### config.mk
export PLATFORM = ihp-sg13g2
export DESIGN_NAME = blit_engine
export DESIGN_NICKNAME = d
export VERILOG_FILES = /design/src/rtl/blit_engine_pkg.sv /design/src/rtl/blit_engine.sv
export SDC_FILE = /design/constraint.sdc
export NUM_CORES = 1
export LEC_CHECK = 0
export BUFFER_PORTS_ARGS = -buffer_cell sg13g2_buf_2
export CAP_MARGIN = 20
export CORE_MARGIN = 25
export CORE_UTILIZATION = 40
export DETAILED_ROUTE_END_ITERATION = 10
export MAX_ROUTING_LAYER = Metal4
export PLACE_DENSITY_LB_ADDON = 0.05
export SYNTH_ARGS = -nofsm -noshare
export SYNTH_HDL_FRONTEND = slang
export SYNTH_SLANG_ARGS = --single-unit
export TNS_END_PERCENT = 10
### constraint.sdc
create_clock -name clk -period 2.5 [get_ports clk]
set_input_delay 0.375 -clock clk [delete_from_list [all_inputs] [get_ports clk]]
set_output_delay 0.375 -clock clk [all_outputs]
set_load 0.02 [all_outputs]
### src/rtl/blit_engine_pkg.sv
// Shared Xosera definitions: blitter register numbers and blitter FSM encodings,
// common to the blitter and the video generator.
package blit_engine_pkg;

    localparam logic [3:0] REG_OP_MODE  = 4'h6;
    localparam logic [3:0] REG_OP_COUNT = 4'h7;
    localparam logic [3:0] REG_ADDR_A   = 4'h9;
    localparam logic [3:0] REG_DATA_A   = 4'hA;
    localparam logic [3:0] REG_INCR_A   = 4'hB;
    localparam logic [3:0] REG_ADDR_B   = 4'hD;
    localparam logic [3:0] REG_INCR_B   = 4'hF;

    typedef enum logic [2:0] {
        ST_IDLE      = 3'd0,
        ST_FILL      = 3'd1,
        ST_COPY_RD   = 3'd2,
        ST_COPY_WAIT = 3'd3,
        ST_COPY_WR   = 3'd4
    } blit_state_e;

endpackage

### src/rtl/blit_engine.sv
// VRAM blitter: fills or copies a run of words using the VRAM slots that the
// video generator grants through blit_cycle_i.
//
// state        | meaning
// -------------+----------------------------------------------------------
// ST_IDLE      | no operation; waits for a nonzero OP_COUNT write
// ST_FILL      | writes DATA_A to addrA on each granted cycle
// ST_COPY_RD   | issues a read of addrB on the next granted cycle
// ST_COPY_WAIT | lets the read strobe complete, then captures the read word
// ST_COPY_WR   | writes the captured word to addrA on the next granted cycle
module blit_engine
    import blit_engine_pkg::*;
#(
    parameter int ADDR_W = 16
) (
    input  logic              clk,
    input  logic              reset_n_i,
    input  logic              blit_cycle_i,
    input  logic              reg_wr_i,
    input  logic [3:0]        reg_num_i,
    input  logic [15:0]       reg_data_i,
    output logic              vram_sel_o,
    output logic              vram_wr_o,
    output logic [ADDR_W-1:0] vram_addr_o,
    output logic [15:0]       vram_data_o,
    input  logic [15:0]       vram_data_i,
    output logic              busy_o,
    output logic              done_o
);

    blit_state_e state_q, state_d;
    logic busy_q, busy_d, done_q, done_d;
    logic sel_q, sel_d, wr_q, wr_d, wait_q, wait_d;
    logic [ADDR_W-1:0] addr_q, addr_d;
    logic [15:0] data_q, data_d, hold_q, hold_d, count_q, count_d, data_a_q, data_a_d;
    logic [ADDR_W-1:0] addr_a_q, addr_a_d, addr_b_q, addr_b_d;
    logic [ADDR_W-1:0] incr_a_q, incr_a_d, incr_b_q, incr_b_d;

    logic sh_mode_q;
    logic [15:0] sh_data_a_q;
    logic [ADDR_W-1:0] sh_addr_a_q, sh_incr_a_q, sh_addr_b_q, sh_incr_b_q;

    logic start;

    always_ff @(posedge clk or negedge reset_n_i) begin
        if (!reset_n_i) begin
            sh_mode_q   <= 1'b0;
            sh_data_a_q <= '0;
            sh_addr_a_q <= '0;
            sh_incr_a_q <= '0;
            sh_addr_b_q <= '0;
            sh_incr_b_q <= '0;
        end else if (reg_wr_i) begin
            unique case (reg_num_i)
                REG_OP_MODE: sh_mode_q   <= reg_data_i[0];
                REG_ADDR_A:  sh_addr_a_q <= reg_data_i[ADDR_W-1:0];
                REG_DATA_A:  sh_data_a_q <= reg_data_i;
                REG_INCR_A:  sh_incr_a_q <= reg_data_i[ADDR_W-1:0];
                REG_ADDR_B:  sh_addr_b_q <= reg_data_i[ADDR_W-1:0];
                REG_INCR_B:  sh_incr_b_q <= reg_data_i[ADDR_W-1:0];
                default: ;
            endcase
        end
    end

    // done_q excludes the completion cycle, where state is already back in IDLE.
    assign start = reg_wr_i && (reg_num_i == REG_OP_COUNT) && (reg_data_i != 16'd0)
                   && (state_q == ST_IDLE) && !done_q;

    always_comb begin
        state_d  = state_q;
        busy_d   = busy_q;
        done_d   = 1'b0;
        sel_d    = 1'b0;
        wr_d     = wr_q;
        addr_d   = addr_q;
        data_d   = data_q;
        hold_d   = hold_q;
        wait_d   = wait_q;
        count_d  = count_q;
        data_a_d = data_a_q;
        addr_a_d = addr_a_q;
        addr_b_d = addr_b_q;
        incr_a_d = incr_a_q;
        incr_b_d = incr_b_q;
        unique case (state_q)
            ST_IDLE: begin
                if (start) begin
                    addr_a_d = sh_addr_a_q;
                    addr_b_d = sh_addr_b_q;
                    incr_a_d = sh_incr_a_q;
                    incr_b_d = sh_incr_b_q;
                    data_a_d = sh_data_a_q;
                    count_d  = reg_data_i;
                    busy_d   = 1'b1;
                    state_d  = sh_mode_q ? ST_COPY_RD : ST_FILL;
                end
            end
            ST_FILL, ST_COPY_WR: begin
                if (blit_cycle_i) begin
                    sel_d    = 1'b1;
                    wr_d     = 1'b1;
                    addr_d   = addr_a_q;
                    data_d   = (state_q == ST_FILL) ? data_a_q : hold_q;
                    addr_a_d = addr_a_q + incr_a_q;
                    count_d  = count_q - 16'd1;
                    if (count_q == 16'd1) begin
                        state_d = ST_IDLE;
                        busy_d  = 1'b0;
                        done_d  = 1'b1;
                    end else if (state_q == ST_COPY_WR) begin
                        state_d = ST_COPY_RD;
                    end
                end
            end
            ST_COPY_RD: begin
                if (blit_cycle_i) begin
                    sel_d    = 1'b1;
                    wr_d     = 1'b0;
                    addr_d   = addr_b_q;
                    addr_b_d = addr_b_q + incr_b_q;
                    wait_d   = 1'b0;
                    state_d  = ST_COPY_WAIT;
                end
            end
            ST_COPY_WAIT: begin
                // First cycle is the registered read strobe itself; data follows one cycle later.
                if (!wait_q) begin
                    wait_d = 1'b1;
                end else begin
                    hold_d  = vram_data_i;
                    state_d = ST_COPY_WR;
                end
            end
            default: state_d = ST_IDLE;
        endcase
    end

    always_ff @(posedge clk or negedge reset_n_i) begin
        if (!reset_n_i) begin
            state_q  <= ST_IDLE;
            busy_q   <= 1'b0;
            done_q   <= 1'b0;
            sel_q    <= 1'b0;
            wr_q     <= 1'b0;
            addr_q   <= '0;
            data_q   <= '0;
            hold_q   <= '0;
            wait_q   <= 1'b0;
            count_q  <= '0;
            data_a_q <= '0;
            addr_a_q <= '0;
            addr_b_q <= '0;
            incr_a_q <= '0;
            incr_b_q <= '0;
        end else begin
            state_q  <= state_d;
            busy_q   <= busy_d;
            done_q   <= done_d;
            sel_q    <= sel_d;
            wr_q     <= wr_d;
            addr_q   <= addr_d;
            data_q   <= data_d;
            hold_q   <= hold_d;
            wait_q   <= wait_d;
            count_q  <= count_d;
            data_a_q <= data_a_d;
            addr_a_q <= addr_a_d;
            addr_b_q <= addr_b_d;
            incr_a_q <= incr_a_d;
            incr_b_q <= incr_b_d;
        end
    end

    assign vram_sel_o  = sel_q;
    assign vram_wr_o   = wr_q;
    assign vram_addr_o = addr_q;
    assign vram_data_o = data_q;
    assign busy_o      = busy_q;
    assign done_o      = done_q;

endmodule

### Yosys cells after proc, flatten, opt, wreduce, memory -nomap -nowiden

Cells that the tools add are included.
W data, S select, Z words.

* flip-flop bits (word level): 233
* input bits: 40
* output and inout bits: 36
* logic and storage cells: 104

* add/subtract/negate cells: 3
* equal/unequal tests: 18
* multiplexer cells: 34
* reduce and logical (&&, ||, !) cells: 28

Operators with widths (count)
* $mux W16: 9
* $pmux W16 S2: 4
* $add A16 B16 Y16: 2
* $eq A4 B4 Y1 const B: 5
* $reduce_and A2 Y1: 10
* $mux W3: 6
* $eq A16 B1 Y1 const B: 1
* $reduce_bool A16 Y1: 1
* $sub A16 B1 Y16 const B: 1
* $pmux W3 S4: 1
* $mux W1: 10
* $ne A2 B2 Y1 const B: 5
* $reduce_and A3 Y1: 3
* $eq A4 B3 Y1 const B: 2
* $reduce_bool A2 Y1: 4
* $eq A3 B2 Y1 const B: 2
* $pmux W1 S2: 3
* $reduce_and A5 Y1: 1
* $logic_and A1 B1 Y1: 4
* $reduce_and A4 Y1: 1
* $eq A3 B1 Y1 const B: 1
* $eq A3 B3 Y1 const B: 1
* $logic_not A3 Y1: 1
* $ne A3 B3 Y1 const B: 1
* other kinds (4): 4

### Depth between registers and ports, before layout

Gate-level depths: netlist (run 1).

* depth after elaboration: 7
* depth in mapped cells: 15
* gate-level depth less buffers: 11

### Worst setup path after synthesis (run 1)

No wires, ideal clock.

* path type: reg-to-reg
* start point: register incr_a_q[0]
* end point: register addr_a_q[15]
* setup time: 138 ps
* arrival time: 1837 ps
* data required time: 2362 ps
* slack: 525 ps
* stages on the path, launching flop included: 12
* buffers on the path: 0
* clock period less this slack: 1975 ps
* cell sequence: dfrbpq_1 -> nand3_1 -> a21o_2 -> a221oi_1 -> nor3_2 -> o21ai_1 -> a21oi_1 -> o21ai_1 -> a22oi_1 -> o21ai_1 -> mux2_1 -> a221oi_1

* cells in the longest elaborated chain, start to end: 3

Ends and longest elaborated chain
* start: declaration: RTL line blit_engine.sv:37 `logic [ADDR_W-1:0] incr_a_q, incr_a_d, incr_b_q, incr_b_d;`
* start signal: assignment: RTL line blit_engine.sv:170 `incr_a_q <= incr_a_d;`
* $add A16 B16 Y16: RTL line blit_engine.sv:105 `addr_a_d = addr_a_q + incr_a_q;`
* $mux W16: RTL line blit_engine.sv:100 `if (blit_cycle_i) begin`
* $pmux W16 S2: RTL line blit_engine.sv:86 `unique case (state_q)`
* end signal: assignment: RTL line blit_engine.sv:168 `addr_a_q <= addr_a_d;`
* end: declaration: RTL line blit_engine.sv:36 `logic [ADDR_W-1:0] addr_a_q, addr_a_d, addr_b_q, addr_b_d;`

No other way between the ends. The select of a mux whose other input is x is not followed.
A chain may end at the register's enable or synchronous reset.

### Worst setup path after layout (run 1)

* start point: register incr_b_q[0]
* end point: register addr_b_q[15]

* cells in the longest elaborated chain, start to end: 3

Ends and longest elaborated chain
* start: declaration: RTL line blit_engine.sv:37
* start signal: assignment: RTL line blit_engine.sv:171 `incr_b_q <= incr_b_d;`
* $add A16 B16 Y16: RTL line blit_engine.sv:121 `addr_b_d = addr_b_q + incr_b_q;`
* $mux W16: RTL line blit_engine.sv:117 `if (blit_cycle_i) begin`
* $pmux W16 S2: RTL line blit_engine.sv:86
* end signal: assignment: RTL line blit_engine.sv:169 `addr_b_q <= addr_b_d;`
* end: declaration: RTL line blit_engine.sv:36

No other way between the ends. The select of a mux whose other input is x is not followed.

==> results of run 1 <==
Yosys cell counts (all sizes together):
cell type / n / share of area [%]
and4: 2 / 0.14
a22oi: 43 / 2.2
and3: 5 / 0.30
nor3: 25 / 1.1
or4: 6 / 0.41
a21o: 20 / 1.2
nor2: 72 / 2.5
xor2: 8 / 0.55
nor4: 13 / 0.67
and2: 17 / 0.73
xnor2: 13 / 0.89
dfrbpq: 233 / 54
nand2b: 15 / 0.64
or3: 6 / 0.37
a221oi: 10 / 0.68
buf: 116 / 4.0
a21oi: 86 / 3.7
nor2b: 20 / 0.85
o21ai: 130 / 5.5
inv: 55 / 1.4
nand3b: 5 / 0.30
nand4: 10 / 0.51
or2: 9 / 0.38
nand2: 61 / 2.1
nand3: 45 / 1.9
mux2: 157 / 13
layer usage:
metal,wire (um),track usage [%],up-vias
Metal1,-,-,4590
Metal4,696,0,0
Metal5,0,-,-
Metal3,20500,12.4,125
Metal2,22900,17.6,4021
cell families after synthesis:
family / after synthesis
buffers and inverters: 171
and+or+nand+nor: 311
xor gates and xnor gates: 21
muxes: 157
DFF: 233
AOI/OAI and AO/OA: 289
what timing repair did:
item                       in CTS  in global routing
setup endpoints to repair       0                  1
setup buffers                   0                  1
gates resized for setup         0                  0
final cells by class:
class	instances	area (um^2)	share of cell area, %
inverters	55	299	1.26
multi-input cells	778	8720	36.5
clock inverters	1	5.44	0.0228
repair buffers	208	1700	7.14
flip-flops and latches	233	11400	47.9
clock buffers	42	1710	7.17
sequential cells by signal, indices dropped and copies added, names as in the netlist, 3 cells and up:
name	flops
addr_b_q	16
sh_incr_a_q	16
vram_addr_o	16
vram_data_o	16
count_q	16
sh_incr_b_q	16
data_a_q	16
addr_a_q	16
sh_addr_b_q	16
sh_data_a_q	16
incr_a_q	16
state_q	3
hold_q	16
sh_addr_a_q	16
incr_b_q	16
power by group through the flow:
stage	clock, W	combinational (W)	sequential (W)
after CTS	0.00335	0.00270	0.00739
after global placement	0	0.00267	0.00742
after global routing	0.00347	0.00302	0.00751
final	0.00331	0.00269	0.00737
after detailed placement	0	0.00270	0.00742
after floorplan	0	0.00195	0.00723
through the flow:
stage	cell area, um^2	util [%]	total power [W]	hold WS (ps)	instances
2_1_floorplan	21300	-	0.00918	272	1182
3_3_place_gp	22100	42.4	0.0101	271	1273
3_5_place_dp	22100	42.4	0.0101	276	1273
4_1_cts	23800	45.7	0.0134	234	1316
5_1_grt	23800	45.7	0.0140	227	1317
6_report	23800	45.7	0.0134	269	1317
worst max-delay path by stage:
stage,from,to,cells after the start
floorplan,incr_a_q[0]$_DFFE_PN0P_,addr_a_q[15]$_DFFE_PN0P_,11
global placement,reg_data_i[14],incr_b_q[9]$_DFFE_PN0P_,8
detailed placement,incr_a_q[0]$_DFFE_PN0P_,addr_a_q[15]$_DFFE_PN0P_,11
CTS,incr_a_q[0]$_DFFE_PN0P_,addr_a_q[15]$_DFFE_PN0P_,11
global route,incr_b_q[0]$_DFFE_PN0P_,addr_b_q[15]$_DFFE_PN0P_,11
finish,incr_b_q[0]$_DFFE_PN0P_,addr_b_q[15]$_DFFE_PN0P_,11
worst max-delay path, delay by kind of cell (launching register included):
kind / cells / cell delay (ps)
compound gates: 6 / 1110
simple gates: 5 / 760
flops: 1 / 230
==> reports/summary.txt, run 1 <==
cell-internal power: 0.0101 W
mux cell area share after synthesis: 13.4%
WP data required: 2650 ps
Worst Hold Class: primary input to register
Final GP Congestion: 0.602
Die Height: 281 um
Clock Path Buffers: 3
row count: 60
Synth Register Bits: 233
CTS tree: built
XOR/XNOR Fraction of Synth Area: 1.43%
# IOs: 76
Synth Cell Area: 21300 um^2
clock latency at the later pin of the worst-skew pair: 290 ps
crit share post-route: 89.5%
area grow syn2layout: 12.1%
clock sink count: 233
Seq pwr share: 55.1%
largest family of logic cells by synthesized area: multiplexers
H-tree Lvls: 3
Worst Path Max Fanout: 5
outcome: complete, no violations
clock slew at reported path FFs: 30 ps
CP dominant cell by count: a221oi_1
post-route ant nets: 0
hold buffers post-CTS: 0
Worst Setup End Kind: register
Critical Path Max Stage Delay: 310 ps
post-DP HPWL: 33800 um
WP data arrival: 2390 ps
min Tclk post-route: 2240 ps
initial DRC count: 407
Final Skew: 5.98 ps
fill count: 3022
cells on worst reg2reg path: 11
reg-to-reg endpoint: addr_b_q[15]$_DFFE_PN0P_
pwr/cell area: 561 nW/um^2
unrepaired setup endpoints after global routing: false
# setup viols final: 0
Post-route DRC: 0
sw power: 0.00329 W
Setup WS pre-CTS: 209 ps
core footprint: 52100 um^2
Crit-path slowest cell: a221oi_1
share of cells above drive strength 1: 10.2%
crit path cell chain: nand3_1 -> a21o_1 -> a221oi_1 -> or4_1 -> a22oi_1 -> a221oi_1 -> a21oi_1 -> nor2_1 -> o21ai_1 -> and3_1 -> nor4_1
vias in the first global route: 9130
n_taps: 0
fmax: 447 MHz
post-DR vias/cell: 6.63
Synth Instances: 1182
input/output buffers: 75
Cell variety after synth: 30
peak supply drop: 0.00748 V
GRT overflow: 0
Worst slew margin: 72.4%
switching part of the total: 24.6%
most frequent cells in the layout: dfrbpq_1 (233), mux2_1 (156), o21ai_1 (130)
Final #Nets: 1355
Simple-Gate Fraction of Synth Area: 12.8%
clock root cell: buf_8
Final Hold Viols: 0
first-pass iteration count of the detailed router: 5
max-slew violations: 0
clock share of power: 24.7%
Post-Route WL: 44100 um
LEAKAGE: 1920 nW
Via Count: 8736
GRT Util Overall: 10.2%
Worst Slack Setup Final: 262 ps
Worst-Margin Slew: 693 ps
Critical Setup Path Class: register to register
CTS buffer count: 39
combinational power share: 20.1%
# diodes: 0
Hold Path End: hold_q[7]$_DFFE_PN0P_
Ys Warns: 1
WHS Path Cells: 2
initial antenna violation count: 0
final setup TNS: 0 ps
Total Die Area: 78700 um^2
syn avg cell area: 18.0 um^2
max-fanout violation count: 0
worst r2r src: incr_b_q[0]$_DFFE_PN0P_
Hold Crit Start: vram_data_i[7]
r2r setup slk: 260 ps
Syn Nets: 1222
WL/cell: 33.5 um
Die Wd: 281 um
post-synthesis compound-gate area fraction: 13.3%
sequential share of the synthesized area: 53.7%
Initial Utilization: 40.8%
startpoint type of the worst setup path: register
maxcap violations: 0
most common cell after layout, fill and taps aside: dfrbpq_1
global-route wire length before repair: 66400 um
largest net degree at the start of global routing: 9
Power figures use the tool's default switching activity.
==> inputs of run 2 (changes only) <==
- ABC_AREA: default -> 1
==> run 2 against run 1 <==
Effect of this change: sequential power grew 0.9%; setup slack gained 260 ps; sequential cell count is the same; critical endpoint is now addr_a_q[14]$_DFFE_PN0P_; largest cell class unchanged; largest power group unchanged.
==> reports/summary.txt, run 2 <==
outcome: complete, no violations (unchanged)
most frequent cells in the layout: dfrbpq_1 (233), nand2_1 (226), o21ai_1 (170) (was dfrbpq_1 (233), mux2_1 (156), o21ai_1 (130))
Critical Path Max Stage Delay: 230 ps (was 310 ps)
syn avg cell area: 16.0 um^2 (was 18.0 um^2)
prevailing post-synth register cell: dfrbpq_1 (unchanged)
Cell variety after synth: 31 (was 30)
routed length on Metal3: 20100 um (was 20500 um)
Final Skew: 5.61 ps (was 5.98 ps)
Metal4 Wirelength: 472 um (was 696 um)
Final #Nets: 1494 (was 1355)
Worst Path Max Fanout: 4 (was 5)
n_taps: 0 (unchanged)
Post-synth top cells: dfrbpq_1 (233), nand2_1 (226), o21ai_1 (170) (was dfrbpq_1 (233), mux2_1 (156), o21ai_1 (130))
dpl cell area: 21500 um^2 (was 22100 um^2)
post-DP HPWL: 32400 um (was 33800 um)
post-DR vias/cell: 5.93 (was 6.63)
initial antenna violation count: 0 (unchanged)
H-tree Lvls: 3 (unchanged)
startpoint type of the worst setup path: register (unchanged)
WP data required: 2660 ps (was 2650 ps)
core footprint: 50100 um^2 (was 52100 um^2)
unrepaired setup endpoints after global routing: false (unchanged)
post-CTS resize count: 0 (unchanged)
global-route wire length before repair: 64200 um (was 66400 um)
Design Area, Final: 23200 um^2 (was 23800 um^2)
Worst Setup End Kind: register (unchanged)
Synth Register Bits: 233 (unchanged)
WP data arrival: 2130 ps (was 2390 ps)
share of cells above drive strength 1: 11.5% (was 10.2%)
Crit-path slowest cell: dfrbpq_1 (was a221oi_1)
CP dominant cell by count: nand2_1 (was a221oi_1)
CTS tree: built (unchanged)
input/output buffers: 75 (unchanged)
Total Die Area: 75800 um^2 (was 78700 um^2)
GRT Util Overall: 9.90% (was 10.2%)
Final GP Congestion: 0.627 (was 0.602)
Post-route DRC: 0 (unchanged)
LEAKAGE: 1810 nW (was 1920 nW)
Die Wd: 275 um (was 281 um)
Clock Path Buffers: 3 (unchanged)
Yosys top cell area share: 56.2% (was 53.7%)
Syn Nets: 1308 (was 1222)
clock sink count: 233 (unchanged)
clock root cell: buf_8 (unchanged)
Via Count: 8633 (was 8736)
vias in the first global route: 9288 (was 9130)
hold buffers post-CTS: 0 (unchanged)
clock latency at the later pin of the worst-skew pair: 290 ps (about the same)
crit share post-route: 79.0% (was 89.5%)
Critical Setup Path Class: register to register (unchanged)
most common cell after layout, fill and taps aside: dfrbpq_1 (unchanged)
largest net degree at the start of global routing: 9 (unchanged)
Worst-Margin Slew: 398 ps (was 693 ps)
# Post-CTS Setup Buffers: 0 (unchanged)
pwr/cell area: 629 nW/um^2 (was 561 nW/um^2)
maxcap violations: 0 (unchanged)
buffers plus inverters on the worst setup path: 0 (unchanged)
row count: 59 (was 60)
most frequent cell after synthesis: dfrbpq_1 (unchanged)
busiest grt layer: Metal2 (unchanged)
post-route ant nets: 0 (unchanged)
Final Hold Viols: 0 (unchanged)
min Tclk post-route: 1980 ps (was 2240 ps)
Area contributors post-synth: dfrbpq_1 (56%), nand2_1 (8.1%), o21ai_1 (7.6%), a21oi_1 (5.0%), nor2_1 (4.4%) (was dfrbpq_1 (54%), mux2_1 (13%), o21ai_1 (5.5%), buf_1 (4.0%), a21oi_1 (3.7%))
GRT Metal3 Usage: 12.8% (was 12.4%)
Synth Cell Area: 20300 um^2 (was 21300 um^2)
sequential share of the synthesized area: 56.2% (was 53.7%)
clock slew at reported path FFs: 20 ps (was 30 ps)
first-pass iteration count of the detailed router: 4 (was 5)
Worst slew margin: 84.1% (was 72.4%)
Metal4 Resource Use GR: 0.0394% (was 0%)
peak supply drop: 0.00751 V (was 0.00748 V)
initial DRC count: 380 (was 407)
Metal2 Usage GRT: 16.1% (was 17.6%)
area grow syn2layout: 14.3% (was 12.1%)
Metal2 Routed Length: 20900 um (was 22900 um)
Die Height: 275 um (was 281 um)
Worst Hold Class: primary input to register (unchanged)
WL/cell: 28.5 um (was 33.5 um)
# setup viols final: 0 (unchanged)
GRT overflow: 0 (unchanged)
Post-Route WL: 41500 um (was 44100 um)
CTS buffer count: 39 (unchanged)
# IOs: 76 (unchanged)
final setup TNS: 0 ps (unchanged)
Ys Warns: 1 (unchanged)
area leader, netlist: dfrbpq_1 (unchanged)
max-fanout violation count: 0 (unchanged)
# diodes: 0 (unchanged)
max-slew violations: 0 (unchanged)
fmax: 506 MHz (was 447 MHz)
Synth Instances: 1268 (was 1182)
crit path cell chain: nand2_2 -> o21ai_1 -> nand2_1 -> nand2_2 -> nand2_2 -> nand3_1 -> nand3_1 -> nand2_1 -> nand2b_1 -> nand2b_1 -> nand3_1 -> nand2_1 -> nand2_1 -> nand2_1 -> nand2_1 -> nand2b_1 -> a21oi_1 -> o21ai_1 -> o21ai_1 (was nand3_1 -> a21o_1 -> a221oi_1 -> or4_1 -> a22oi_1 -> a221oi_1 -> a21oi_1 -> nor2_1 -> o21ai_1 -> and3_1 -> nor4_1)
Initial Utilization: 40.6% (was 40.8%)
CP top delay family: simple AND/OR/NAND/NOR gates (was compound AO/OA/AOI/OAI gates)
[run 2: area by class of cell]
type | count | area (um^2)
Clock buffer | 42 | 1710
Clock inverter | 1 | 5.44
Fill cell | 2978 | 26900
Inverter | 133 | 731
Multi-Input combinational cell | 841 | 7710
Sequential cell | 233 | 11400
Timing Repair Buffer | 206 | 1650
[run 2: through the flow]
stage | utilization [%] | cells | hold slack, ps | total power (W) | worst slack (ps)
after floorplan | - | 1268 | 268 | 0.0101 | 896
final | 46.3 | 1456 | 279 | 0.0146 | 524
after CTS | 46.3 | 1456 | 243 | 0.0147 | 497
after global placement | 42.9 | 1413 | 279 | 0.0114 | 394
after global routing | 46.3 | 1456 | 236 | 0.0154 | 246
after detailed placement | 42.9 | 1413 | 281 | 0.0114 | 395
[run 2: power by group]
part           internal, W  switching, W  total, W
logic              0.00151       0.00234   0.00386
clock network      0.00218       0.00112   0.00330
registers          0.00692      0.000521   0.00744
[run 2: path summary, 6_finish.rpt]
check / start / to / slack [ps] / cells after the start
worst min register to register: sh_addr_b_q[14]$_DFFE_PN0P_ / sh_addr_b_q[14]$_DFFE_PN0P_ / 290 / 2
min in group asynchronous: reset_n_i / count_q[6]$_DFFE_PN0P_ / 510 / 2
worst min-delay path: vram_data_i[15] / hold_q[15]$_DFFE_PN0P_ / 280 / 2
worst max-delay path: addr_a_q[0]$_DFFE_PN0P_ / addr_a_q[14]$_DFFE_PN0P_ / 520 / 19
worst max register to register: addr_a_q[0]$_DFFE_PN0P_ / addr_a_q[14]$_DFFE_PN0P_ / 520 / 19
max in group asynchronous: reset_n_i / incr_b_q[1]$_DFFE_PN0P_ / 1330 / 4
[run 2: cells by family (layout without fill, tap and decap cells)]
group | after synthesis | after routing | synth area share [%]
AO/OA/AOI/OAI | 312 | 312 | 14.4
XOR/XNOR | 27 | 27 | 1.93
buffers and inverters | 194 | 382 | 5.89
flip-flops | 233 | 233 | 56.2
multiplexers | 38 | 38 | 3.40
AND/OR/NAND/NOR | 464 | 464 | 18.2
[run 2: layer usage]
metal / share of wire [%] / vias to the layer above
Metal2: 50 / 3911
Metal3: 49 / 52
Metal5: 0 / -
Metal1: - / 4670
Metal4: 1.1 / 0
